--- config.mk ---
export PLATFORM = ihp-sg13g2
export DESIGN_NAME = ofdm_sync_scheduler
export DESIGN_NICKNAME = d
export VERILOG_FILES = /design/src/rtl/ofdm_sync_pkg.sv /design/src/rtl/ofdm_sat_counter.sv /design/src/rtl/ofdm_sync_scheduler.sv
export SDC_FILE = /design/constraint.sdc
export NUM_CORES = 1
export LEC_CHECK = 0
export CORE_MARGIN = 20
export CORE_UTILIZATION = 30
export DETAILED_ROUTE_END_ITERATION = 16
export DONT_BUFFER_PORTS = 1
export PLACE_DENSITY = 0.57
export SETUP_SLACK_MARGIN = 0.02
export SLEW_MARGIN = 20
export SYNTH_ARGS = -nofsm -noshare
export SYNTH_HDL_FRONTEND = slang
export SYNTH_SLANG_ARGS = --single-unit
--- constraint.sdc ---
create_clock -name clock_clk -period 1.4 [get_ports clock_clk]
set_input_delay 0.28 -clock clock_clk [delete_from_list [all_inputs] [get_ports clock_clk]]
set_output_delay 0.28 -clock clock_clk [all_outputs]
set_load 0.05 [all_outputs]
--- src/rtl/ofdm_sync_pkg.sv ---
// rtl/ofdm_sync_pkg.sv - shared types and defaults for the OFDM symbol-sync scheduler
package ofdm_sync_pkg;

  typedef enum logic [1:0] {
    ST_IDLE    = 2'd0,
    ST_RECOVER = 2'd1,
    ST_SEARCH  = 2'd2,
    ST_LOCKED  = 2'd3
  } sync_state_e;

  localparam int unsigned DEF_SYM_LEN        = 64;
  localparam int unsigned DEF_SYMS_PER_FRAME = 16;
  localparam int unsigned DEF_SEARCH_TIMEOUT = 4096;
  localparam int unsigned DEF_RESET_CYCLES   = 4;
  localparam int unsigned STAT_W             = 16;

endpackage

--- src/rtl/ofdm_sat_counter.sv ---
// rtl/ofdm_sat_counter.sv - saturating event counter with synchronous clear
module ofdm_sat_counter #(
  parameter int unsigned WIDTH = 16
) (
  input  logic             clock_clk,
  input  logic             reset_reset,
  input  logic             i_clear,
  input  logic             i_inc,
  output logic [WIDTH-1:0] o_count
);

  localparam logic [WIDTH-1:0] LP_MAX = {WIDTH{1'b1}};

  logic [WIDTH-1:0] r_count;

  always_ff @(posedge clock_clk or posedge reset_reset) begin
    if (reset_reset) begin
      r_count <= '0;
    end else if (i_clear) begin
      r_count <= '0;
    end else if (i_inc && (r_count != LP_MAX)) begin
      r_count <= r_count + WIDTH'(1);
    end
  end

  assign o_count = r_count;

endmodule

--- src/rtl/ofdm_sync_scheduler.sv ---
// rtl/ofdm_sync_scheduler.sv - frame/symbol sequencer and re-arm control for the OFDM symbol-sync stage
// Optional statistics counters enabled by defining OFDM_SYNC_STATS_EN.
module ofdm_sync_scheduler
  import ofdm_sync_pkg::*;
#(
  parameter int unsigned SYM_LEN        = DEF_SYM_LEN,
  parameter int unsigned SYMS_PER_FRAME = DEF_SYMS_PER_FRAME,
  parameter int unsigned SEARCH_TIMEOUT = DEF_SEARCH_TIMEOUT,
  parameter int unsigned RESET_CYCLES   = DEF_RESET_CYCLES,
  parameter int unsigned IDX_W          = (SYMS_PER_FRAME > 1) ? $clog2(SYMS_PER_FRAME) : 1
) (
  input  logic              clock_clk,
  input  logic              reset_reset,
  input  logic              cfg_enable,
  input  logic              sync_pre_sampling,
  input  logic              sync_valid,
  input  logic              sync_sop,
  input  logic              sync_eop,
  output logic              sync_reset,
  output logic              frame_active,
  output logic [IDX_W-1:0]  sym_index,
  output logic              sym_start,
  output logic              frame_done,
  output logic              err_length,
  output logic              err_timeout,
  output logic [STAT_W-1:0] frame_count,
  output logic [STAT_W-1:0] error_count
);

  localparam int unsigned BEAT_W = $clog2(SYM_LEN + 2);
  localparam int unsigned TMR_W  = $clog2(SEARCH_TIMEOUT + 1);
  localparam int unsigned RST_W  = $clog2(RESET_CYCLES + 1);

  localparam logic [BEAT_W-1:0] LP_SYM_LEN  = BEAT_W'(SYM_LEN);
  localparam logic [TMR_W-1:0]  LP_TMR_LAST = TMR_W'(SEARCH_TIMEOUT - 1);
  localparam logic [RST_W-1:0]  LP_RST_LAST = RST_W'(RESET_CYCLES - 1);
  localparam logic [IDX_W-1:0]  LP_IDX_LAST = IDX_W'(SYMS_PER_FRAME - 1);

  sync_state_e       r_state;
  logic [BEAT_W-1:0] r_beat_cnt;
  logic [TMR_W-1:0]  r_timer;
  logic [RST_W-1:0]  r_rst_cnt;
  logic [IDX_W-1:0]  r_sym_index;
  logic              r_sync_reset;
  logic              r_frame_active;
  logic              r_sym_start;
  logic              r_frame_done;
  logic              r_err_length;
  logic              r_err_timeout;

  logic [BEAT_W-1:0] w_beat_next;

  // Count including the beat being presented now.
  assign w_beat_next = r_beat_cnt + BEAT_W'(1);

  always_ff @(posedge clock_clk or posedge reset_reset) begin
    if (reset_reset) begin
      r_state        <= ST_IDLE;
      r_beat_cnt     <= '0;
      r_timer        <= '0;
      r_rst_cnt      <= '0;
      r_sym_index    <= '0;
      r_sync_reset   <= 1'b1;
      r_frame_active <= 1'b0;
      r_sym_start    <= 1'b0;
      r_frame_done   <= 1'b0;
      r_err_length   <= 1'b0;
      r_err_timeout  <= 1'b0;
    end else begin
      r_sym_start   <= 1'b0;
      r_frame_done  <= 1'b0;
      r_err_length  <= 1'b0;
      r_err_timeout <= 1'b0;

      if (!cfg_enable) begin
        r_state        <= ST_IDLE;
        r_sync_reset   <= 1'b1;
        r_frame_active <= 1'b0;
        r_sym_index    <= '0;
        r_beat_cnt     <= '0;
        r_timer        <= '0;
        r_rst_cnt      <= '0;
      end else begin
        case (r_state)
          ST_IDLE: begin
            r_state      <= ST_RECOVER;
            r_rst_cnt    <= '0;
            r_sync_reset <= 1'b1;
          end

          ST_RECOVER: begin
            if (r_rst_cnt == LP_RST_LAST) begin
              r_state      <= ST_SEARCH;
              r_sync_reset <= 1'b0;
              r_timer      <= '0;
            end else begin
              r_rst_cnt <= r_rst_cnt + RST_W'(1);
            end
          end

          ST_SEARCH: begin
            if (!sync_pre_sampling) begin
              r_state        <= ST_LOCKED;
              r_beat_cnt     <= '0;
              r_frame_active <= 1'b1;
            end else if (r_timer == LP_TMR_LAST) begin
              r_err_timeout  <= 1'b1;
              r_state        <= ST_RECOVER;
              r_rst_cnt      <= '0;
              r_sync_reset   <= 1'b1;
              r_sym_index    <= '0;
              r_frame_active <= 1'b0;
            end else begin
              r_timer <= r_timer + TMR_W'(1);
            end
          end

          ST_LOCKED: begin
            if (sync_valid) begin
              // A new SOP before the previous EOP means the sync block slipped.
              if (sync_sop && (r_beat_cnt != '0)) begin
                r_err_length   <= 1'b1;
                r_state        <= ST_RECOVER;
                r_rst_cnt      <= '0;
                r_sync_reset   <= 1'b1;
                r_sym_index    <= '0;
                r_frame_active <= 1'b0;
              end else begin
                r_sym_start <= sync_sop;
                if (sync_eop && (w_beat_next == LP_SYM_LEN)) begin
                  r_state <= ST_SEARCH;
                  r_timer <= '0;
                  if (r_sym_index == LP_IDX_LAST) begin
                    r_frame_done   <= 1'b1;
                    r_sym_index    <= '0;
                    r_frame_active <= 1'b0;
                  end else begin
                    r_sym_index <= r_sym_index + IDX_W'(1);
                  end
                end else if (sync_eop || (w_beat_next > LP_SYM_LEN)) begin
                  r_err_length   <= 1'b1;
                  r_state        <= ST_RECOVER;
                  r_rst_cnt      <= '0;
                  r_sync_reset   <= 1'b1;
                  r_sym_index    <= '0;
                  r_frame_active <= 1'b0;
                end else begin
                  r_beat_cnt <= w_beat_next;
                end
              end
            end
          end

          default: begin
            r_state      <= ST_IDLE;
            r_sync_reset <= 1'b1;
          end
        endcase
      end
    end
  end

  assign sync_reset   = r_sync_reset;
  assign frame_active = r_frame_active;
  assign sym_index    = r_sym_index;
  assign sym_start    = r_sym_start;
  assign frame_done   = r_frame_done;
  assign err_length   = r_err_length;
  assign err_timeout  = r_err_timeout;

`ifdef OFDM_SYNC_STATS_EN
  logic [STAT_W-1:0] w_frame_count;
  logic [STAT_W-1:0] w_error_count;

  ofdm_sat_counter #(.WIDTH(STAT_W)) u_frame_cnt (
    .clock_clk   (clock_clk),
    .reset_reset (reset_reset),
    .i_clear     (1'b0),
    .i_inc       (r_frame_done),
    .o_count     (w_frame_count)
  );

  ofdm_sat_counter #(.WIDTH(STAT_W)) u_error_cnt (
    .clock_clk   (clock_clk),
    .reset_reset (reset_reset),
    .i_clear     (1'b0),
    .i_inc       (r_err_length | r_err_timeout),
    .o_count     (w_error_count)
  );

  assign frame_count = w_frame_count;
  assign error_count = w_error_count;
`else
  assign frame_count = '0;
  assign error_count = '0;
`endif

endmodule

======== Yosys cells after proc, flatten, opt, wreduce, memory -nomap -nowiden ========
Cells that the tools add are included.
operators by class
  reduce and logical (&&, ||, !) cells .... 12
  equal/unequal tests ..................... 25
  order comparisons ....................... 1
  multiplexer cells ....................... 80
  $add $sub $neg .......................... 4
operators by type and width
  kind                   number
  $mux 13                7
  $mux 7                 6
  $pmux 13 s3            1
  $mux 1                 36
  $ne 3x3->1 const B     11
  $mux 4                 8
  $mux 3                 8
  $reduce_and 6->1       3
  $mux 2                 8
  $pmux 7 s2             1
  $add 13x1->13 const B  1
  $eq 13x12->1 const B   1
  $ne 4x4->1 const B     3
  $pmux 3 s4             1
  $ne 5x5->1 const B     2
  $reduce_and 5->1       2
  $pmux 2 s4             1
  $pmux 4 s2             1
  $add 7x1->7 const B    1
  $eq 7x7->1 const B     1
  $gt 7x7->1 const B     1
  $reduce_and 7->1       1
  $reduce_bool 7->1      1
  $add 4x1->4 const B    1
  13 further kinds       15
word-level totals
  logic and storage cells ................. 133
  input bits .............................. 7
  output and inout bits ................... 42
  flip-flop bits (word level) ............. 35

======== Longest topological paths before layout ========
Gate-level depths: netlist of run 1.
  depth in word-level cells ............... 9
  gate-level depth with buffers ........... 9
  depth with buffers taken out ............ 6

======== Worst setup path before layout of run 1 ========
No wires, ideal clock.
  path type ............................... register to register
  start ................................... register r_timer[1]
  end ..................................... register r_timer[8]
  path slack .............................. 97 ps
  required time ........................... 1272 ps
  buffers on the path ..................... 3
  period minus slack after synthesis ...... 1303 ps
  setup time .............................. 128 ps
  stages on the path, launching flop included .. 10
  data arrival time ....................... 1175 ps
  path through ............................ dfrbpq_1 > nand4_1 > or4_1 > buf_2 > nand3_1 > buf_8 > a21o_2 > buf_8 > o21ai_1 > o21ai_1
on the way
  longest elaborated chain between the ends .. 5
  elaborated cells on any way between the ends .. 8
  classes of those cells .................. add/sub: 1; eq/ne: 2; mux: 4; reduce/logical: 1
RTL lines
  element                 RTL line                    text
  from (decl)             ofdm_sync_scheduler.sv:41   logic [TMR_W-1:0] r_timer;
  from (signal assigned)  ofdm_sync_scheduler.sv:114  r_timer <= r_timer + TMR_W'(1);
  $add 13x1->13           ofdm_sync_scheduler.sv:114
  $mux 13                 ofdm_sync_scheduler.sv:106  end else if (r_timer == LP_TMR_LAST) begin
  $mux 13                 ofdm_sync_scheduler.sv:102  if (!sync_pre_sampling) begin
  $pmux 13 s3             ofdm_sync_scheduler.sv:84   case (r_state)
  $mux 13                 ofdm_sync_scheduler.sv:75   if (!cfg_enable) begin
Several ways; a longest one is shown, not always the timed one. The select of a mux whose other input is x is not followed.
A chain may end at the register's enable or synchronous reset.

======== Final worst setup path of run 1 ========
  start ................................... register r_timer[2]
  end ..................................... register r_timer[2]
The elaborated chain is that of the path after synthesis.

==> run_results.csv, run 1 <==
group,metric,value,unit
critical_path,r2r_start,"r_timer[2]",
die,die_x,152.6,um
timing,fin_worst_skew,0.006619,ns
timing,holdWs,0.1552,ns
critical_path,crit_type,"flop to flop",
critical_path,crit_chain,"nand4_1 > or4_1 > nand3_1 > a21o_2 > buf_8 > o21ai_1 > o21ai_1",
timing,clock.fmax,0.7781,GHz
hold_path,hp-start,"cfg_enable",
clock_network,clkTransAtPathRegs,0.04,ns
critical_path,worst_setup_path_start_kind,"flop",
die,io_pins,49,
critical_path,reg2reg_to,"r_timer[2]",
routing,vias,1826,
critical_path,worstSetupEndpointType,"flop",
hold_path,holdPathStages,2,
routing,metal3_wirelength,3.537,mm
die,die_y,152.6,um
timing,layout_min_cycle_time,1.285,ns
power_and_ir_drop,swShare,0.1913,
global_routing,grtUsageTotal,0.04430,
hold_path,whs_endpoint,"frame_active",
clock_network,cts_buffers,9,
critical_path,reg2regPathDepth,7,
hold_path,min_path_type,"input pin to flop",
layout,post-route-util,0.3397,
routing,drtIter0Drc,142,
power_and_ir_drop,combinationalPowerShare,0.089,
placement,io_buffers,0,
yosys,synth_comb_area_leader,"simple AND/OR/NAND/NOR gates",
critical_path,critPathMaxStageDelay,0.31,ns
power_and_ir_drop,clockPowerShare,0.239,
critical_path,r2r_slack,0.11,ns
power_and_ir_drop,power_density,486.6,nW/um^2
critical_path,cpLargestDelayFamily,"simple AND/OR/NAND/NOR gates",
timing,setup_viol,0,
clock_network,holdBufCountCts,0,
timing,hold_violations,0,
power_and_ir_drop,p_switching,0.3892,mW
routing,metal2Wirelength,3.677,mm
yosys,ys_seq_elements,35,
global_routing,gr-total-overflow,0,
routing,metal4WireLength,101,um
die,core-area,12310,um^2
clock_network,cts_root_buffer,"buf_4",
global_routing,grt_max_degree,9,
timing,slew_headroom,0.8750,
clock_network,htreeDepth,3,
layout,area_growth,9.971,%
routing,drc_errors,0,
yosys,yosys.area_share.simple,0.2300,
critical_path,critPathSlowestCell,"or4_1",
layout,drive_gt1_frac,0.08795,
yosys,synth_ff_type,"dfrbpq_1",
global_routing,antenna_found_initial,0,
clock_network,cts.path.max_buffers,2,
power_and_ir_drop,power.internal,1.645,mW
yosys,syn_area_per_cell,14.14,um^2
status,outcome,"completed",
routing,dr.pass1.iters,4,
yosys,synth_xor_area_frac,0.003817,
critical_path,cpMostUsedCell,"o21ai_1",
placement,gp_congestion,0.5377,
yosys,synth_mux_area_frac,0.004771,
clock_network,cts_num_sinks,35,
layout,antenna_cells,0,
critical_path,critPathBufInv,1,
critical_path,cp.required,1.50,ns
global_routing,grt_pass1_vias,1874,
layout,fillers,821,
yosys,netlist_area,3803,um^2
flow_run,drv_cap,0,
die,dieArea,23280,um^2
critical_path,worst_ep_arrival_time,1.38,ns
critical_path,crit_fanout,6,
routing,avgRoutedWirePerCell,23.83,um
yosys,synth-compound-area-share,0.2008,
placement,dpl.hpwl,5.699,mm
timing,worst_pin_slew,0.3134,ns
timing,finalSetupTns,0,ns
timing,min_period_over_period,0.9180,
yosys,ys_types,30,
layout,fin_nets,311,
power_and_ir_drop,ir_worst_vdd,4.416,mV
power_and_ir_drop,p_leak,518.4,nW
yosys,yosysWarnings,1,
die,num_rows,29,
timing,drv_fanout,0,
yosys,seq_area_frac_synth,0.4509,
die,start_util,0.3089,
die,tap-cell-count,0,
clock_network,clk_latency,0.23,ns
power_and_ir_drop,seq_power_share,0.672,
timing,finalMaxSlewViolations,0,
routing,postRouteAntennaNets,0,
clock_network,cts_tree,"built",
yosys,synth_cells,269,
routing,routed_via_density,5.948,
routing,drt_wl_total,7.317,mm
global_routing,grt_pass1_wl,11.45,mm
==> worst reg2reg max path, stage by stage (launching register included) <==
cell,delay [ns]
dfrbpq_1,0.21
nand4_1,0.16
or4_1,0.31
nand3_1,0.10
a21o_2,0.17
buf_8,0.10
o21ai_1,0.07
o21ai_1,0.05
==> power by group through the flow <==
stage          Combinational, mW  Clock [mW]  Sequential [mW]
2_1_floorplan              0.172           0             1.38
3_3_place_gp               0.170           0             1.38
3_5_place_dp               0.170           0             1.38
4_1_cts                    0.172       0.508             1.37
5_1_grt                    0.196       0.545             1.37
6_report                   0.182       0.487             1.37
==> synth_stat cells, drive strengths merged (4+ instances only) <==
cell	instances	area, um^2
o21ai	45	408.2
buf	40	328.4
dfrbpq	35	1715
nand2	23	166.9
nor2	18	130.6
a21oi	16	150.6
inv	15	81.65
and2	10	90.72
nand3	10	90.72
a21o	8	103.4
nand4	7	76.20
nor3	7	63.50
nand2b	5	45.36
or2	5	45.36
a221oi	4	58.06
a22oi	4	43.39
nor2b	4	36.29
==> cells by family after synthesis <==
kind of cell | count (synthesis)
xor gates and xnor gates | 1
AOI/OAI and AO/OA | 77
buffers and inverters | 55
DFF | 35
and+or+nand+nor | 99
muxes | 1
other | 1
==> per-layer routing <==
| layer | GRT usage | vias up | share of wire |
|---|---|---|---|
| Metal1 | - | 974 | - |
| Metal3 | 0.07593 | 24 | 0.48 |
| Metal5 | 0 | - | 0 |
| Metal2 | 0.1045 | 828 | 0.50 |
| Metal4 | 0 | 0 | 0.014 |
==> how the worst max path moves through the flow <==
stage	start	to	slack (ns)	depth (start not counted)
3_5_place_dp	r_beat_cnt[3]	r_timer[1]	0.03	7
2_1_floorplan	r_timer[1]	r_timer[8]	0.1	9
4_1_cts	r_beat_cnt[3]	r_beat_cnt[3]	0.03	8
3_3_place_gp	r_beat_cnt[3]	r_timer[2]	0.03	7
5_1_grt	r_beat_cnt[4]	r_timer[2]	-0.004	8
6_report	r_timer[2]	r_timer[2]	0.11	7
==> metrics by stage <==
stage          instances  power [mW]  cell area, um^2  setup slack [ns]
2_1_floorplan        300       1.549             4028           0.09736
3_3_place_gp         287       1.553             3932           0.03233
3_5_place_dp         287       1.553             3932           0.03007
4_1_cts              302       2.046             4097           0.02879
5_1_grt              307       2.107             4182         -0.004278
6_report             307       2.035             4182            0.1149
==> registers in the layout, summed over array words and instances (netlist names) <==
signal        flops
r_timer          13
r_beat_cnt        7
sym_index         4
r_rst_cnt         3
r_state           2
err_length        1
err_timeout       1
frame_active      1
frame_done        1
sym_start         1
sync_reset        1
==> repair_timing <==
action                                 CTS  global route
endpoints found under the hold margin    0             0
gates resized for setup                  0            12
setup endpoints to repair                5            28
pin swaps                                1            10
setup buffers                            1             5
==> layout make-up <==
cell class | instances | area (um^2) | share of cell area
tie | 32 | 232.2 | 0.05553
clock buffer | 9 | 130.6 | 0.03124
inverter | 15 | 81.65 | 0.01952
sequential | 35 | 1722 | 0.4117
multi-input combinational | 178 | 1713 | 0.4095
clock inverter | 5 | 27.22 | 0.006508
timing repair buffer | 33 | 275.8 | 0.06594
==> cell usage in the layout (no fill, tap or decap), types with 4 or more instances in the layout <==
master    Yosys  routed
a21o_1        7       7
a21oi_1      15      15
a221oi_1      4       4
a22oi_1       4       4
and2_1       10      10
buf_1        35      29
buf_4         0       9
dfrbpq_1     35      31
dfrbpq_2      0       4
inv_1        15      20
nand2_1      23      22
nand2b_1      5       5
nand3_1      10      10
nand4_1       7       7
nor2_1       18      15
nor3_1        7       7
o21ai_1      45      45
or2_1         5       5
tielo         1      32
No activity file was read; power rests on OpenSTA's default activity.
==> inputs of run 2 (changes only) <==
--- a/config.mk
+++ b/config.mk
@@ -5,11 +5,13 @@
 export SDC_FILE = /design/constraint.sdc
 export NUM_CORES = 1
 export LEC_CHECK = 0
+export CELL_PAD_IN_SITES_DETAIL_PLACEMENT = 0
+export CELL_PAD_IN_SITES_GLOBAL_PLACEMENT = 2
 export CORE_MARGIN = 20
 export CORE_UTILIZATION = 30
 export DETAILED_ROUTE_END_ITERATION = 16
 export DONT_BUFFER_PORTS = 1
-export PLACE_DENSITY = 0.57
+export PLACE_DENSITY = 0.65
 export SETUP_SLACK_MARGIN = 0.02
 export SLEW_MARGIN = 20
 export SYNTH_ARGS = -nofsm -noshare
==> run_results.csv, run 2 (synthesized netlist as in run 1, its figures left out) <==
group,metric,value,unit
die,tap-cell-count,0,
die,num_rows,29,
global_routing,grt_pass1_vias,1926,
layout,area_growth,13.26,%
flow_run,drv_cap,0,
clock_network,cts_root_buffer,"buf_4",
routing,drc_errors,0,
global_routing,grtUsageTotal,0.04799,
placement,io_buffers,0,
critical_path,cp.required,1.50,ns
placement,dpl.hpwl,6.167,mm
clock_network,htreeDepth,3,
clock_network,clk_latency,0.23,ns
global_routing,antenna_found_initial,0,
global_routing,gr-total-overflow,0,
placement,dp_cells,300,
die,die_y,152.6,um
layout,largest_reg_flops,13,
timing,rsz0062_at_grt,"true",
timing,finalMaxSlewViolations,0,
global_routing,grt_pass1_wl,12.37,mm
timing,fin_worst_skew,0.005288,ns
critical_path,crit_chain,"and4_2 > and4_1 > a21oi_2 > a21o_2 > buf_8 > o21ai_1 > o21ai_1",
placement,pre_cts_ws,0.006492,ns
clock_network,cts_tree,"built",
layout,fillers,836,
timing,min_period_over_period,0.9324,
critical_path,worst_ep_arrival_time,1.41,ns
clock_network,clkTransAtPathRegs,0.04,ns
clock_network,cts.path.max_buffers,2,
routing,postRouteAntennaNets,0,
layout,multiInputGateArea,1720,um^2
critical_path,worstSetupEndpointType,"flop",
hold_path,min_path_type,"input pin to flop",
timing,drv_fanout,0,
routing,avgRoutedWirePerCell,24.32,um
critical_path,critPathMaxStageDelay,0.25,ns
layout,fin_nets,324,
routing,drt_wl_total,7.781,mm
timing,slew_headroom,0.8813,
timing,setup_slack,0.09460,ns
critical_path,startpoint,"r_beat_cnt[3]",
routing,routed_via_density,5.713,
critical_path,worst_setup_path_start_kind,"flop",
layout,final_common_cell,"o21ai_1",
critical_path,crit_type,"flop to flop",
layout,antenna_cells,0,
routing,dr.pass1.iters,4,
die,core-area,12310,um^2
status,outcome,"completed",
placement,gp_congestion,0.5159,
clock_network,cts_buffers,9,
critical_path,cpMostUsedCell,"o21ai_1",
die,dieArea,23280,um^2
routing,vias,1828,
timing,clock.fmax,0.7660,GHz
routing,drtIter0Drc,84,
layout,instances_no_fill,320,
global_routing,grt_max_degree,9,
layout,top_register,"r_timer",
die,io_pins,49,
critical_path,crit_fanout,7,
timing,worst_pin_slew,0.2976,ns
hold_path,hp-start,"cfg_enable",
timing,hold_violations,0,
die,die_x,152.6,um
clock_network,cts_num_sinks,35,
layout,register_area,1720,um^2
timing,layout_min_cycle_time,1.305,ns
power_and_ir_drop,p_leak,509.6,nW
power_and_ir_drop,ir_worst_vdd,3.434,mV
layout,layout_common_cells,"o21ai_1 (45), buf_1 (39), tielo (32), dfrbpq_1 (32), nand2_1 (22)",
die,start_util,0.3089,
timing,setup_viol,0,
power_and_ir_drop,power_density,473.8,nW/um^2
layout,drive_gt1_frac,0.09375,
critical_path,critPathSlowestCell,"and4_2",
power_and_ir_drop,power.total,2.041,mW
critical_path,r2r_start,"r_beat_cnt[3]",
==> run 2: cell count changes in the layout (fill, tap and decap cells not counted), sizes merged <==
cell	before	now
buf	42	55
==> run 2: repair_timing <==
action	CTS	global route
pin swaps	1	9
gates resized for setup	2	12
hold buffers	0	0
cloned	0	0
endpoints found under the setup margin	1	23
setup buffers	0	6
==> run 2: final cells by class <==
class,instances,area share
flip-flops and latches,35,0.3993
multi-input cells,178,0.3993
repair buffers,46,0.09183
tie cells,32,0.05392
clock buffers,9,0.03033
inverters,15,0.01896
clock inverters,5,0.006318
==> run 2: routing by layer <==
| layer | track usage | wire [um] | up-vias | part of all wire |
|---|---|---|---|---|
| Metal5 | 0 | 0 | - | 0 |
| Metal4 | 0 | 92 | 0 | 0.012 |
| Metal3 | 0.08276 | 3654 | 11 | 0.47 |
| Metal2 | 0.1125 | 4034 | 820 | 0.52 |
| Metal1 | - | - | 997 | - |
==> run 2: final timing paths <==
kind / to / slack (ns) / cells after the start
worst max-delay path: r_timer[9] / 0.09 / 7
worst min register to register: r_timer[12] / 0.29 / 1
max in group asynchronous: sym_index[3] / 0.72 / 2
worst min-delay path: frame_active / 0.15 / 2
worst max register to register: r_timer[9] / 0.09 / 7
min in group asynchronous: sync_reset / 0.37 / 1
==> run 2: power by group <==
| group | internal (mW) | switching (mW) |
|---|---|---|
| clock network | 0.246 | 0.240 |
| registers | 1.36 | 0.00829 |
| logic | 0.0438 | 0.144 |
==> run 2: critical path, delay by kind of cell (launching register included) <==
family	cells	cell delay [ns]
buffers and inverters	1	0.10
flip-flops	1	0.21
AND/OR/NAND/NOR	2	0.46
AO/OA/AOI/OAI	4	0.42
==> run 2: stage by stage <==
step | TNS [ns] | hold WS (ns) | util | instance area [um^2]
6_report | 0 | 0.1534 | 0.3498 | 4307
3_3_place_gp | -0.02721 | 0.2863 | 0.3285 | 4044
5_1_grt | 0 | 0.1473 | 0.3498 | 4307
4_1_cts | 0 | 0.1461 | 0.3417 | 4208
3_5_place_dp | 0 | 0.2834 | 0.3285 | 4044
2_1_floorplan | 0 | 0.2535 | - | 4028
==> inputs of run 3 (changes only) <==
==> constraint.sdc (replaced) <==
create_clock -name clock_clk -period 1.1 [get_ports clock_clk]
set_input_delay 0.22 -clock clock_clk [delete_from_list [all_inputs] [get_ports clock_clk]]
set_output_delay 0.22 -clock clock_clk [all_outputs]
set_load 0.05 [all_outputs]
==> run_results.csv, run 3 (synthesized netlist as in run 1, its figures left out) <==
group,metric,value,unit
routing,routed_via_density,5.266,
clock_network,cts_num_sinks,35,
routing,drc_errors,0,
timing,finalSetupTns,-3.039,ns
placement,gp_congestion,0.5091,
routing,vias,1980,
placement,dpl.hpwl,6.362,mm
timing,layout_min_cycle_time,1.247,ns
placement,placed_area,4442,um^2
timing,hold_violations,0,
routing,avgRoutedWirePerCell,21.78,um
timing,min_period_over_period,1.133,
critical_path,worstSetupEndpointType,"flop",
global_routing,grtUsageTotal,0.05007,
placement,dp_cells,349,
layout,area_growth,27.10,%
layout,final_common_cell,"buf_1",
layout,largest_reg_flops,13,
die,io_pins,49,
routing,postRouteAntennaNets,0,
timing,setup_slack,-0.1466,ns
clock_network,cts_buffers,9,
clock_network,clkTransAtPathRegs,0.04,ns
die,core-area,12310,um^2
die,tap-cell-count,0,
die,die_y,152.6,um
timing,fin_worst_skew,0.007028,ns
timing,drv_fanout,0,
flow_run,drv_cap,0,
layout,drive_gt1_frac,0.1676,
power_and_ir_drop,ir_worst_vdd,4.475,mV
timing,clock.fmax,0.8022,GHz
status,violations,"setup timing",
layout,top_register,"r_timer",
timing,rsz0062_at_grt,"true",
clock_network,clk_latency,0.23,ns
global_routing,antenna_found_initial,0,
global_routing,grt_max_degree,9,
global_routing,grt_pass1_wl,13.12,mm
layout,fin_nets,378,
clock_network,cts.path.max_buffers,2,
layout,final_area,4834,um^2
power_and_ir_drop,p_leak,481.2,nW
clock_network,holdBufCountCts,0,
power_and_ir_drop,power_density,550.7,nW/um^2
die,dieArea,23280,um^2
hold_path,min_path_type,"input pin to flop",
routing,dr.pass1.iters,4,
die,start_util,0.3089,
global_routing,gr-total-overflow,0,
layout,instances_no_fill,376,
layout,layout_common_cells,"buf_1 (80), o21ai_1 (45), tielo (32), dfrbpq_1 (26)",
critical_path,worst_ep_arrival_time,1.36,ns
timing,setup_viol,31,
routing,drt_wl_total,8.190,mm
placement,io_buffers,0,
status,outcome,"finished with violations",
critical_path,worst_setup_path_start_kind,"flop",
clock_network,htreeDepth,3,
clock_network,cts_root_buffer,"buf_4",
routing,drtIter0Drc,69,
die,die_x,152.6,um
layout,antenna_cells,0,
global_routing,grt_pass1_vias,2098,
power_and_ir_drop,power.total,2.662,mW
timing,finalMaxSlewViolations,0,
timing,worst_pin_slew,0.2521,ns
critical_path,crit_type,"flop to flop",
die,num_rows,29,
timing,slew_headroom,0.8995,
critical_path,cp.required,1.21,ns
critical_path,crit_fanout,6,
clock_network,cts_tree,"built",
==> run 3: cell count changes in the layout (fill, tap and decap cells not counted), sizes merged <==
cell,before,now
buf,55,111
==> run 3: repair_timing <==
action | 4_1_cts | 5_1_grt
pin swaps | 18 | 16
gates resized for setup | 18 | 9
setup buffers | 11 | 3
setup endpoints to repair | 31 | 33
==> run 3: layout make-up <==
cell class,instances,area [um^2]
fillers,816,7479
multi-input cells,178,1774
flip-flops and latches,35,1731
repair buffers,100,841.9
tie cells,32,232.2
clock buffers,11,145.2
inverters,15,81.65
clock inverters,5,27.22
==> run 3: layer usage <==
layer | global-route usage | routed length (um) | vias to the layer above
Metal1 | - | - | 1109
Metal2 | 0.1194 | 4217 | 863
Metal4 | 0 | 36 | 0
Metal3 | 0.08484 | 3936 | 8
Metal5 | 0 | 0 | -
==> run 3: worst paths after layout <==
kind,cells after the start,from,slack (ns),to
max in group asynchronous,3,reset_reset,0.57,r_timer[3]
max,7,r_beat_cnt[2],-0.15,r_timer[2]
min,2,cfg_enable,0.09,frame_active
min reg2reg,1,r_timer[12],0.29,r_timer[12]
min in group asynchronous,1,reset_reset,0.20,r_rst_cnt[2]
max reg2reg,7,r_beat_cnt[2],-0.15,r_timer[2]
==> run 3: metrics by stage <==
step,setup WS (ns),utilization,hold slack (ns)
after floorplan,-0.1294,-,0.2535
after detailed placement,-0.1689,0.3607,0.2680
final,-0.1466,0.3926,0.09303
after global routing,-0.2381,0.3926,0.08143
after global placement,-0.1518,0.3607,0.2699
after CTS,-0.1371,0.3871,0.08641
==> run 3: worst max-delay path, stage by stage, from the launching register on <==
cell and delay (ns):
dfrbpq_2 0.20, and4_2 0.24, and4_1 0.19, a21oi_2 0.06
a21o_2 0.19, buf_8 0.10, o21ai_1 0.09, o21ai_1 0.05
==> run 3: where the power goes <==
group	switching (mW)	internal (mW)	total (mW)
Sequential	0.00436	1.73	1.73
Combinational	0.196	0.0742	0.270
Clock	0.324	0.334	0.658
